[src/rtl/arcade_input_pkg.sv]
// Shared constants, scan codes and types for the arcade player-input front end.
package arcade_input_pkg;

    typedef enum logic [1:0] {
        ROT_0   = 2'd0,
        ROT_A   = 2'd1,
        ROT_180 = 2'd2,
        ROT_B   = 2'd3
    } rot_t;

    typedef enum logic [1:0] {
        COIN_IDLE = 2'd0,
        COIN_HIGH = 2'd1,
        COIN_GAP  = 2'd2
    } coin_state_t;

    localparam int unsigned JOY_R = 0;
    localparam int unsigned JOY_L = 1;
    localparam int unsigned JOY_D = 2;
    localparam int unsigned JOY_U = 3;

    function automatic int unsigned joy_btn_idx(input int unsigned b);
        return 4 + b;
    endfunction

    function automatic int unsigned joy_start_idx(input int unsigned buttons);
        return 4 + buttons;
    endfunction

    function automatic int unsigned joy_coin_idx(input int unsigned buttons);
        return 5 + buttons;
    endfunction

    // Arrow keys match on the low byte only so the extended prefix is ignored.
    localparam logic [7:0] SC_UP    = 8'h75;
    localparam logic [7:0] SC_DOWN  = 8'h72;
    localparam logic [7:0] SC_LEFT  = 8'h6B;
    localparam logic [7:0] SC_RIGHT = 8'h74;

    localparam logic [3:0][8:0] SC_BTN   = {9'h012, 9'h011, 9'h014, 9'h029};
    localparam logic [3:0][8:0] SC_START = {9'h00C, 9'h004, 9'h006, 9'h005};
    localparam logic [3:0][8:0] SC_COIN  = {9'h03E, 9'h03D, 9'h036, 9'h02E};
    localparam logic [8:0]      SC_PAUSE = 9'h04D;

    // Direction nibble layout: [0]R [1]L [2]D [3]U.
    function automatic logic [3:0] rotate_dir(input rot_t r, input logic [3:0] d);
        logic [3:0] o;
        case (r)
            ROT_A:   o = {d[JOY_L], d[JOY_R], d[JOY_D], d[JOY_U]};
            ROT_180: o = {d[JOY_D], d[JOY_U], d[JOY_R], d[JOY_L]};
            ROT_B:   o = {d[JOY_R], d[JOY_L], d[JOY_U], d[JOY_D]};
            default: o = d;
        endcase
        return o;
    endfunction

endpackage

[src/rtl/arcade_input_mapper_coin_pulser.sv]
// Per-player coin pulse generator: rising-edge request, fixed-width pulse, equal lockout.
module coin_pulser
    import arcade_input_pkg::*;
#(
    parameter int unsigned COIN_PULSE = 16
) (
    input  logic clk_sys,
    input  logic RESET_N,
    input  logic req,
    output logic coin
);

    localparam int unsigned CW = (COIN_PULSE > 1) ? $clog2(COIN_PULSE) : 1;
    localparam logic [CW-1:0] CNT_LOAD = CW'(COIN_PULSE - 1);

    coin_state_t   state_q, state_d;
    logic [CW-1:0] cnt_q, cnt_d;
    logic          coin_q, coin_d;
    logic          req_q, req_d;
    logic          req_prev_q, req_prev_d;
    logic [1:0]    warm_q, warm_d;
    logic          rise;

    always_comb begin
        state_d    = state_q;
        cnt_d      = cnt_q;
        coin_d     = coin_q;
        req_d      = req;
        req_prev_d = req_q;
        warm_d     = {warm_q[0], 1'b1};
        // Edges are only trusted once both history flops hold real samples, so a
        // request already high across reset release is not taken as a new edge.
        rise       = req_q & ~req_prev_q & warm_q[1];
        unique case (state_q)
            COIN_IDLE: begin
                if (rise) begin
                    state_d = COIN_HIGH;
                    cnt_d   = CNT_LOAD;
                    coin_d  = 1'b1;
                end
            end
            COIN_HIGH: begin
                if (cnt_q == '0) begin
                    state_d = COIN_GAP;
                    cnt_d   = CNT_LOAD;
                    coin_d  = 1'b0;
                end else begin
                    cnt_d = cnt_q - 1'b1;
                end
            end
            COIN_GAP: begin
                if (cnt_q == '0) begin
                    state_d = COIN_IDLE;
                end else begin
                    cnt_d = cnt_q - 1'b1;
                end
            end
            default: begin
                state_d = COIN_IDLE;
                coin_d  = 1'b0;
            end
        endcase
    end

    always_ff @(posedge clk_sys or negedge RESET_N) begin
        if (!RESET_N) begin
            state_q    <= COIN_IDLE;
            cnt_q      <= '0;
            coin_q     <= 1'b0;
            req_q      <= 1'b0;
            req_prev_q <= 1'b0;
            warm_q     <= '0;
        end else begin
            state_q    <= state_d;
            cnt_q      <= cnt_d;
            coin_q     <= coin_d;
            req_q      <= req_d;
            req_prev_q <= req_prev_d;
            warm_q     <= warm_d;
        end
    end

    assign coin = coin_q;

endmodule

[src/rtl/arcade_input_mapper.sv]
// Player-input front end: PS/2 key map merged with HPS joysticks, rotation, coin and pause.
module arcade_input_mapper
    import arcade_input_pkg::*;
#(
    parameter int unsigned PLAYERS    = 2,
    parameter int unsigned BUTTONS    = 1,
    parameter int unsigned COIN_PULSE = 16
) (
    input  logic                         clk_sys,
    input  logic                         RESET_N,
    input  logic [10:0]                  ps2_key,
    input  logic [16*PLAYERS-1:0]        joystick,
    input  logic [1:0]                   rot,
    input  logic                         merge_joys,
    input  logic                         coin_auto,
    output logic [4*PLAYERS-1:0]         p_dir,
    output logic [BUTTONS*PLAYERS-1:0]   p_btn,
    output logic [PLAYERS-1:0]           p_start,
    output logic [PLAYERS-1:0]           coin,
    output logic                         pause
);

    logic       ps2_tog_q, ps2_tog_d;
    logic       key_evt, key_make;
    logic [8:0] key_code;
    logic [3:0] kb_dir_q, kb_dir_d;
    logic [3:0] kb_btn_q, kb_btn_d;
    logic [3:0] kb_start_q, kb_start_d;
    logic [3:0] kb_coin_q, kb_coin_d;
    logic       pause_key_q, pause_key_d;
    logic       pause_q, pause_d;

    logic [4*PLAYERS-1:0]       p_dir_q, p_dir_d;
    logic [BUTTONS*PLAYERS-1:0] p_btn_q, p_btn_d;
    logic [PLAYERS-1:0]         p_start_q, p_start_d;
    logic [PLAYERS-1:0]         coin_req;

    logic [15:0] jv;
    logic [3:0]  raw_dir;
    logic        start_req;
    logic        unused_ok;

    assign key_evt  = ps2_key[10] ^ ps2_tog_q;
    assign key_make = ps2_key[9];
    assign key_code = ps2_key[8:0];

    always_comb begin
        ps2_tog_d   = ps2_key[10];
        kb_dir_d    = kb_dir_q;
        kb_btn_d    = kb_btn_q;
        kb_start_d  = kb_start_q;
        kb_coin_d   = kb_coin_q;
        pause_key_d = pause_key_q;
        pause_d     = pause_q;
        if (key_evt) begin
            if (key_code[7:0] == SC_UP)    kb_dir_d[JOY_U] = key_make;
            if (key_code[7:0] == SC_DOWN)  kb_dir_d[JOY_D] = key_make;
            if (key_code[7:0] == SC_LEFT)  kb_dir_d[JOY_L] = key_make;
            if (key_code[7:0] == SC_RIGHT) kb_dir_d[JOY_R] = key_make;
            for (int unsigned i = 0; i < 4; i++) begin
                if (key_code == SC_BTN[i])   kb_btn_d[i]   = key_make;
                if (key_code == SC_START[i]) kb_start_d[i] = key_make;
                if (key_code == SC_COIN[i])  kb_coin_d[i]  = key_make;
            end
            // Toggle only on the first make so typematic repeats are ignored.
            if (key_code == SC_PAUSE) begin
                pause_key_d = key_make;
                if (key_make && !pause_key_q) pause_d = ~pause_q;
            end
        end
    end

    always_comb begin
        p_dir_d   = '0;
        p_btn_d   = '0;
        p_start_d = '0;
        coin_req  = '0;
        jv        = '0;
        raw_dir   = '0;
        start_req = 1'b0;
        for (int unsigned p = 0; p < PLAYERS; p++) begin
            jv = joystick[p*16 +: 16];
            if (p == 0 && merge_joys) begin
                for (int unsigned q = 1; q < PLAYERS; q++) jv = jv | joystick[q*16 +: 16];
            end
            raw_dir = jv[3:0];
            if (p == 0) raw_dir = raw_dir | kb_dir_q;
            p_dir_d[p*4 +: 4] = rotate_dir(rot_t'(rot), raw_dir);
            for (int unsigned b = 0; b < BUTTONS; b++) begin
                p_btn_d[p*BUTTONS + b] = (p == 0) ? (jv[joy_btn_idx(b)] | kb_btn_q[b])
                                                  : jv[joy_btn_idx(b)];
            end
            start_req    = jv[joy_start_idx(BUTTONS)] | kb_start_q[p];
            p_start_d[p] = start_req;
            coin_req[p]  = jv[joy_coin_idx(BUTTONS)] | kb_coin_q[p] | (coin_auto & start_req);
        end
    end

    always_ff @(posedge clk_sys or negedge RESET_N) begin
        if (!RESET_N) begin
            ps2_tog_q   <= 1'b0;
            kb_dir_q    <= '0;
            kb_btn_q    <= '0;
            kb_start_q  <= '0;
            kb_coin_q   <= '0;
            pause_key_q <= 1'b0;
            pause_q     <= 1'b0;
            p_dir_q     <= '0;
            p_btn_q     <= '0;
            p_start_q   <= '0;
        end else begin
            ps2_tog_q   <= ps2_tog_d;
            kb_dir_q    <= kb_dir_d;
            kb_btn_q    <= kb_btn_d;
            kb_start_q  <= kb_start_d;
            kb_coin_q   <= kb_coin_d;
            pause_key_q <= pause_key_d;
            pause_q     <= pause_d;
            p_dir_q     <= p_dir_d;
            p_btn_q     <= p_btn_d;
            p_start_q   <= p_start_d;
        end
    end

    for (genvar g = 0; g < PLAYERS; g++) begin : g_coin
        coin_pulser #(.COIN_PULSE(COIN_PULSE)) u_coin (
            .clk_sys (clk_sys),
            .RESET_N (RESET_N),
            .req     (coin_req[g]),
            .coin    (coin[g])
        );
    end

    assign p_dir   = p_dir_q;
    assign p_btn   = p_btn_q;
    assign p_start = p_start_q;
    assign pause   = pause_q;

    // Joystick bits above the coin bit and key-map slots beyond PLAYERS/BUTTONS are spare.
    assign unused_ok = ^{joystick, kb_btn_q, kb_start_q, kb_coin_q};

endmodule

[config.mk]
export PLATFORM = ihp-sg13g2
export DESIGN_NAME = arcade_input_mapper
export DESIGN_NICKNAME = d
export VERILOG_FILES = /design/src/rtl/arcade_input_pkg.sv /design/src/rtl/arcade_input_mapper_coin_pulser.sv /design/src/rtl/arcade_input_mapper.sv
export SDC_FILE = /design/constraint.sdc
export NUM_CORES = 1
export LEC_CHECK = 0
export ABC_AREA = 1
export BUFFER_PORTS_ARGS = -buffer_cell sg13g2_buf_2
export CORE_MARGIN = 20
export CORE_UTILIZATION = 57
export DETAILED_ROUTE_END_ITERATION = 10
export HOLD_SLACK_MARGIN = 0.05
export PLACE_DENSITY = 0.87
export SLEW_MARGIN = 5
export SYNTH_ARGS = -nofsm -noshare
export SYNTH_HDL_FRONTEND = slang
export SYNTH_SLANG_ARGS = --single-unit
[constraint.sdc]
create_clock -name clk_sys -period 2.56 [get_ports clk_sys]
set_clock_uncertainty 0.05 [all_clocks]
set_input_delay 0.512 -clock clk_sys [delete_from_list [all_inputs] [get_ports clk_sys]]
set_output_delay 0.512 -clock clk_sys [all_outputs]
set_load 0.01 [all_outputs]
After elaboration in Yosys (flattened, before gate mapping)
Index checks and enable logic that the tools add are counted.
- register bits: 46
- output and inout port bits: 15
- input port bits: 49
- mux-type cells: 25
- equality and inequality tests: 25
- reduce and logical (&&, ||, !) cells: 25
- bitwise operators: 21
- $add $sub $neg: 2
- operators by type and width (operator ; count):
    4-bit one-hot mux with 3 select lines ; 4
    8-bit by 7-bit == test with 1-bit output, second input constant ; 4
    9-bit by 6-bit == test with 1-bit output, second input constant ; 3
    4-bit two-way mux ; 6
    3-bit AND reduction ; 7
    2-bit AND reduction ; 10
    9-bit by 3-bit == test with 1-bit output, second input constant ; 2
    2-bit two-way mux ; 6
    2-bit by 1-bit != test with 1-bit output, second input constant ; 6
    2-bit one-hot mux with 3 select lines ; 2
    9-bit by 7-bit == test with 1-bit output, second input constant ; 1
    2-bit == test, second input constant ; 4
    4-bit logical NOT ; 2
    4-bit by 1-bit subtractor with 4-bit output, second input constant ; 2
    7-bit two-way mux ; 1
    1-bit OR ; 7
    7-bit OR ; 1
    1-bit bitwise AND ; 6
    2-bit by 1-bit == test with 1-bit output, second input constant ; 3
    1-bit one-hot mux with 3 select lines ; 2
    3-bit nonzero test ; 2
    1-bit NOT ; 5
    2-bit logical NOT ; 2
    1-bit two-way mux ; 4
    5 further kinds ; 6

Logic depth before layout (Yosys ltp)
- depth after elaboration: 5
- depth in mapped cells: 8
- depth with buffers taken out: 8

Hierarchy
Synthesis repeated with hierarchy kept, for this count alone.
- cell total of the unflattened synthesis: 261
- area total of the unflattened synthesis: 3993.3 µm²
- modules (own cells, without submodules) (module ; cells each ; sequential area each (µm²) ; instances ; area an instance (µm²)):
    arcade_input_mapper ; 155 ; 1175.7 ; 1 ; 2276.9
    coin_pulser ; 53 ; 538.9 ; 2 ; 858.2

Least setup slack after synthesis
No wires, ideal clock.
- path kind: in2reg
- from: input port ps2_key[10]
- to: register kb_coin_q[0]
- arrival time: 1001 ps
- stages: 5
- setup slack: 1390 ps
- buffers on the path: 0
- cells stage by stage: xnor2_1 > nor3_2 > nand3_1 > nand2_1 > nand2_1
- longest elaborated chain between the ends: 2
- ends and longest elaborated chain (element ; RTL line ; source):
    start: declaration ; arcade_input_mapper.sv:11 ; input logic [10:0] ps2_key,
    1-bit bitwise XOR ; arcade_input_mapper.sv:43 ; assign key_evt = ps2_key[10] ^ ps2_tog_q;
    2-bit AND reduction (no source line) ; - ;
    end signal: assignment ; arcade_input_mapper.sv:116 ; kb_coin_q <= kb_coin_d;
    end: declaration ; arcade_input_mapper.sv:29 ; logic [3:0] kb_coin_q, kb_coin_d;
No other way between the ends.
A chain may end at the register's enable or synchronous reset.

Final worst setup path
- from: input port ps2_key[10]
- to: register kb_start_q[1]
- longest elaborated chain between the ends: 2
- ends and longest elaborated chain (element ; RTL line ; source):
    1-bit bitwise XOR ; arcade_input_mapper.sv:43 ;
    2-bit AND reduction (no source line) ; - ;
    end signal: assignment ; arcade_input_mapper.sv:115 ; kb_start_q <= kb_start_d;
    end: declaration ; arcade_input_mapper.sv:28 ; logic [3:0] kb_start_q, kb_start_d;
No other way between the ends.

==> out/metrics.json <==
{
  "run_status": {"value": "complete, no violations"},
  "worstSkewPairLatency": {"value": 0.23, "unit": "ns"},
  "initial_antenna_violation_count": {"value": 0},
  "cts-hold-fix-buffers": {"value": 0},
  "start_util": {"value": 0.596},
  "cp_cell_sequence": {"value": "buf_2 > xnor2_1 > nor3_2 > nand3_1 > nand2_1 > nand2_1"},
  "cts.sink_count": {"value": 44},
  "synth_area_per_cell": {"value": 15.0, "unit": "µm²"},
  "worstSetupStartpoint": {"value": "ps2_key[10]"},
  "vdd_ir_drop_max": {"value": 2780, "unit": "µV"},
  "critical-path-max-stage-delay": {"value": 0.21, "unit": "ns"},
  "vias_in_the_first_global_route": {"value": 1809},
  "tightest_slew": {"value": 0.302, "unit": "ns"},
  "mostFrequentLayoutCell": {"value": "sg13g2_nand2_1"},
  "ctsLongestPathBuffers": {"value": 2},
  "final_layout_size_suffix_gt1_frac": {"value": 0.193},
  "yosys_most_used_dff": {"value": "sg13g2_dfrbpq_1"},
  "power.net_switching": {"value": 352, "unit": "µW"},
  "area_delta_synth_final": {"value": 15.1, "unit": "%"},
  "power_switching_share": {"value": 0.210},
  "min_from": {"value": "g_coin[0].u_coin.warm_q[0]"},
  "synth.ff_latch_count": {"value": 44},
  "io_pins": {"value": 64},
  "critical_path.endpoint_type": {"value": "flop"},
  "grt_pass1_wl": {"value": 10700, "unit": "µm"},
  "synth_cells": {"value": 260},
  "timing.setup.critical_path_class": {"value": "input pin to flop"},
  "synth_nets": {"value": 309},
  "drt_first_pass_iters": {"value": 4},
  "cp_data_arrival_time": {"value": 1.20, "unit": "ns"},
  "grt_overflow_total": {"value": 0},
  "crit-reg2reg-launch": {"value": "ps2_tog_q"},
  "drc": {"value": 0},
  "clk_pin_slew": {"value": 0.04, "unit": "ns"},
  "synthDistinctLibCells": {"value": 22},
  "warnings_synthesis": {"value": 1},
  "internal-power": {"value": 1.33, "unit": "mW"},
  "cts.repair_timing.setup_buffer_count": {"value": 0},
  "ff_latch_area": {"value": 0.00216, "unit": "mm²"},
  "viasPerCell": {"value": 5.65},
  "maxSlewHeadroom": {"value": 0.880},
  "tap_cells": {"value": 0},
  "dp_hpwl": {"value": 5380, "unit": "µm"},
  "clock.fmax": {"value": 0.880, "unit": "GHz"},
  "crit_path_top_delay_cell": {"value": "sg13g2_nor3_2"},
  "holdCritPathClass": {"value": "flop to flop"},
  "core_region_area": {"value": 0.00655, "unit": "mm²"},
  "maxCapViolations": {"value": 0},
  "syn-cell-area": {"value": 0.00391, "unit": "mm²"},
  "finalWeightedCongestion": {"value": 0.521},
  "min_period_over_period": {"value": 0.444},
  "pins_over_their_fanout_limit": {"value": 0},
  "static-leakage-power": {"value": 148, "unit": "nW"},
  "die_w": {"value": 123, "unit": "µm"},
  "clock-root-buffer": {"value": "sg13g2_buf_4"},
  "drtIter0Drc": {"value": 79},
  "p_per_area": {"value": 374, "unit": "mW/mm²"},
  "dr_total_vias": {"value": 1819},
  "multiInputGateArea": {"value": 0.00155, "unit": "mm²"},
  "die_area": {"value": 0.0151, "unit": "mm²"},
  "comb_power_share": {"value": 0.176},
  "grt_max_degree": {"value": 9},
  "crit_fanout": {"value": 6},
  "grtUsageTotal": {"value": 0.0632},
  "cts_tree": {"value": "done"},
  "detail_route.wirelength": {"value": 6570, "unit": "µm"},
  "number_of_nets_in_the_final_layout": {"value": 369},
  "n_fill_cell": {"value": 342},
  "die_h": {"value": 123, "unit": "µm"},
  "final_hold_viol_count": {"value": 0},
  "ctsResizeCount": {"value": 0},
  "power_share_of_the_clock_group": {"value": 0.164},
  "fin_hold_ws": {"value": 0.149, "unit": "ns"},
  "report.final.slew_viol_count": {"value": 0},
  "critical_path.startpoint_type": {"value": "input pin"},
  "drtAntennaViolNets": {"value": 0},
  "ys_seq_area_frac": {"value": 0.552},
  "cp_common_cell": {"value": "sg13g2_nand2_1"},
  "post_layout_minimum_cycle_time": {"value": 1.14, "unit": "ns"},
  "report.final.setup_viol": {"value": 0},
  "p_seq_frac": {"value": 0.660},
  "fin_tns_setup": {"value": 0, "unit": "ns"},
  "cts_inserted_buffers": {"value": 9},
  "rsz0062_at_grt": {"value": "no"},
  "htree_num_levels": {"value": 3},
  "post_detailed_route_wirelength_per_cell": {"value": 20.4, "unit": "µm"},
  "row_cnt": {"value": 21},
  "required": {"value": 2.62, "unit": "ns"},
  "most_frequent_cells_in_the_layout": {"value": "sg13g2_nand2_1 (71), sg13g2_buf_2 (45), sg13g2_dfrbpq_1 (44)"},
  "port_buffers": {"value": 45},
  "final_util": {"value": 0.686},
  "num_antenna_cells": {"value": 0}
}
[layer usage]
layer   wire, µm  GRT usage
Metal2      3650      0.168
Metal3      2820     0.0941
Metal4       101          0
Metal5         0          0
[synth_stat cells (2+ instances only)]
cell / count / share of area
sg13g2_nand2_1: 71 / 0.13
sg13g2_dfrbpq_1: 44 / 0.55
sg13g2_inv_1: 31 / 0.043
sg13g2_nand3_1: 21 / 0.049
sg13g2_nor2_1: 19 / 0.035
sg13g2_a21oi_1: 15 / 0.035
sg13g2_nand2b_1: 12 / 0.028
sg13g2_nand4_1: 9 / 0.025
sg13g2_a22oi_1: 7 / 0.019
sg13g2_o21ai_1: 7 / 0.016
sg13g2_nor3_1: 6 / 0.014
sg13g2_nor2b_1: 4 / 0.0093
sg13g2_nor3_2: 3 / 0.013
sg13g2_buf_1: 2 / 0.0037
sg13g2_nand2b_2: 2 / 0.0074
[final timing paths]
path                                                     to  slack, ns  cells past startpoint
worst max-delay path                          kb_start_q[1]       1.42                      6
worst max register to register                kb_start_q[1]       1.60                      5
min in group asynchronous       g_coin[0].u_coin.state_q[0]       0.45                      1
worst min-delay path             g_coin[0].u_coin.warm_q[1]       0.15                      0
worst min register to register   g_coin[0].u_coin.warm_q[1]       0.15                      0
max in group asynchronous                          p_dir[5]       1.52                      3
[cell type report]
cell class	instances	area share
Tie cell	1	0.00161
Timing Repair Buffer	51	0.100
Clock inverter	4	0.00484
Clock buffer	9	0.0291
Inverter	32	0.0391
Sequential cell	44	0.479
Multi-Input combinational cell	181	0.345
[worst max-delay path: cells and delay by family]
kind	cells	cell delay [ns]
buffers and inverters	1	0.06
XOR/XNOR	1	0.20
AND/OR/NAND/NOR	4	0.41
[power by group through the flow]
stage / clock, mW / combinational, mW / sequential [mW]
after floorplan: 0 / 0.200 / 1.11
after detailed placement: 0 / 0.297 / 1.12
after CTS: 0.283 / 0.299 / 1.11
final: 0.275 / 0.296 / 1.11
after global routing: 0.306 / 0.337 / 1.12
after global placement: 0 / 0.282 / 1.11
[metrics by stage]
stage / instance area [µm²] / setup slack (ns) / total power [mW] / cells
2_1_floorplan: 3910 / 1.39 / 1.31 / 260
3_3_place_gp: 4340 / 1.22 / 1.40 / 309
3_5_place_dp: 4340 / 1.18 / 1.42 / 309
4_1_cts: 4500 / 1.43 / 1.69 / 322
5_1_grt: 4500 / 1.37 / 1.76 / 322
6_report: 4500 / 1.42 / 1.68 / 322
[logic make-up (layout without fill, tap and decap cells)]
kind of cell / count (synthesis) / in the layout / synth area share
DFF: 44 / 44 / 0.552
AOI/OAI and AO/OA: 29 / 29 / 0.0705
and+or+nand+nor: 151 / 151 / 0.323
buffers and inverters: 34 / 96 / 0.0488
other: 1 / 1 / 0.00186
xor gates and xnor gates: 1 / 1 / 0.00372
[flip-flops by register name, indices dropped and copies added (netlist names), 4 cells and up]
name                   flops
g_coin.u_coin.cnt_q        8
p_dir                      8
g_coin.u_coin.state_q      4
kb_dir_q                   4
Note: power is estimated with default switching activity, not from simulation.
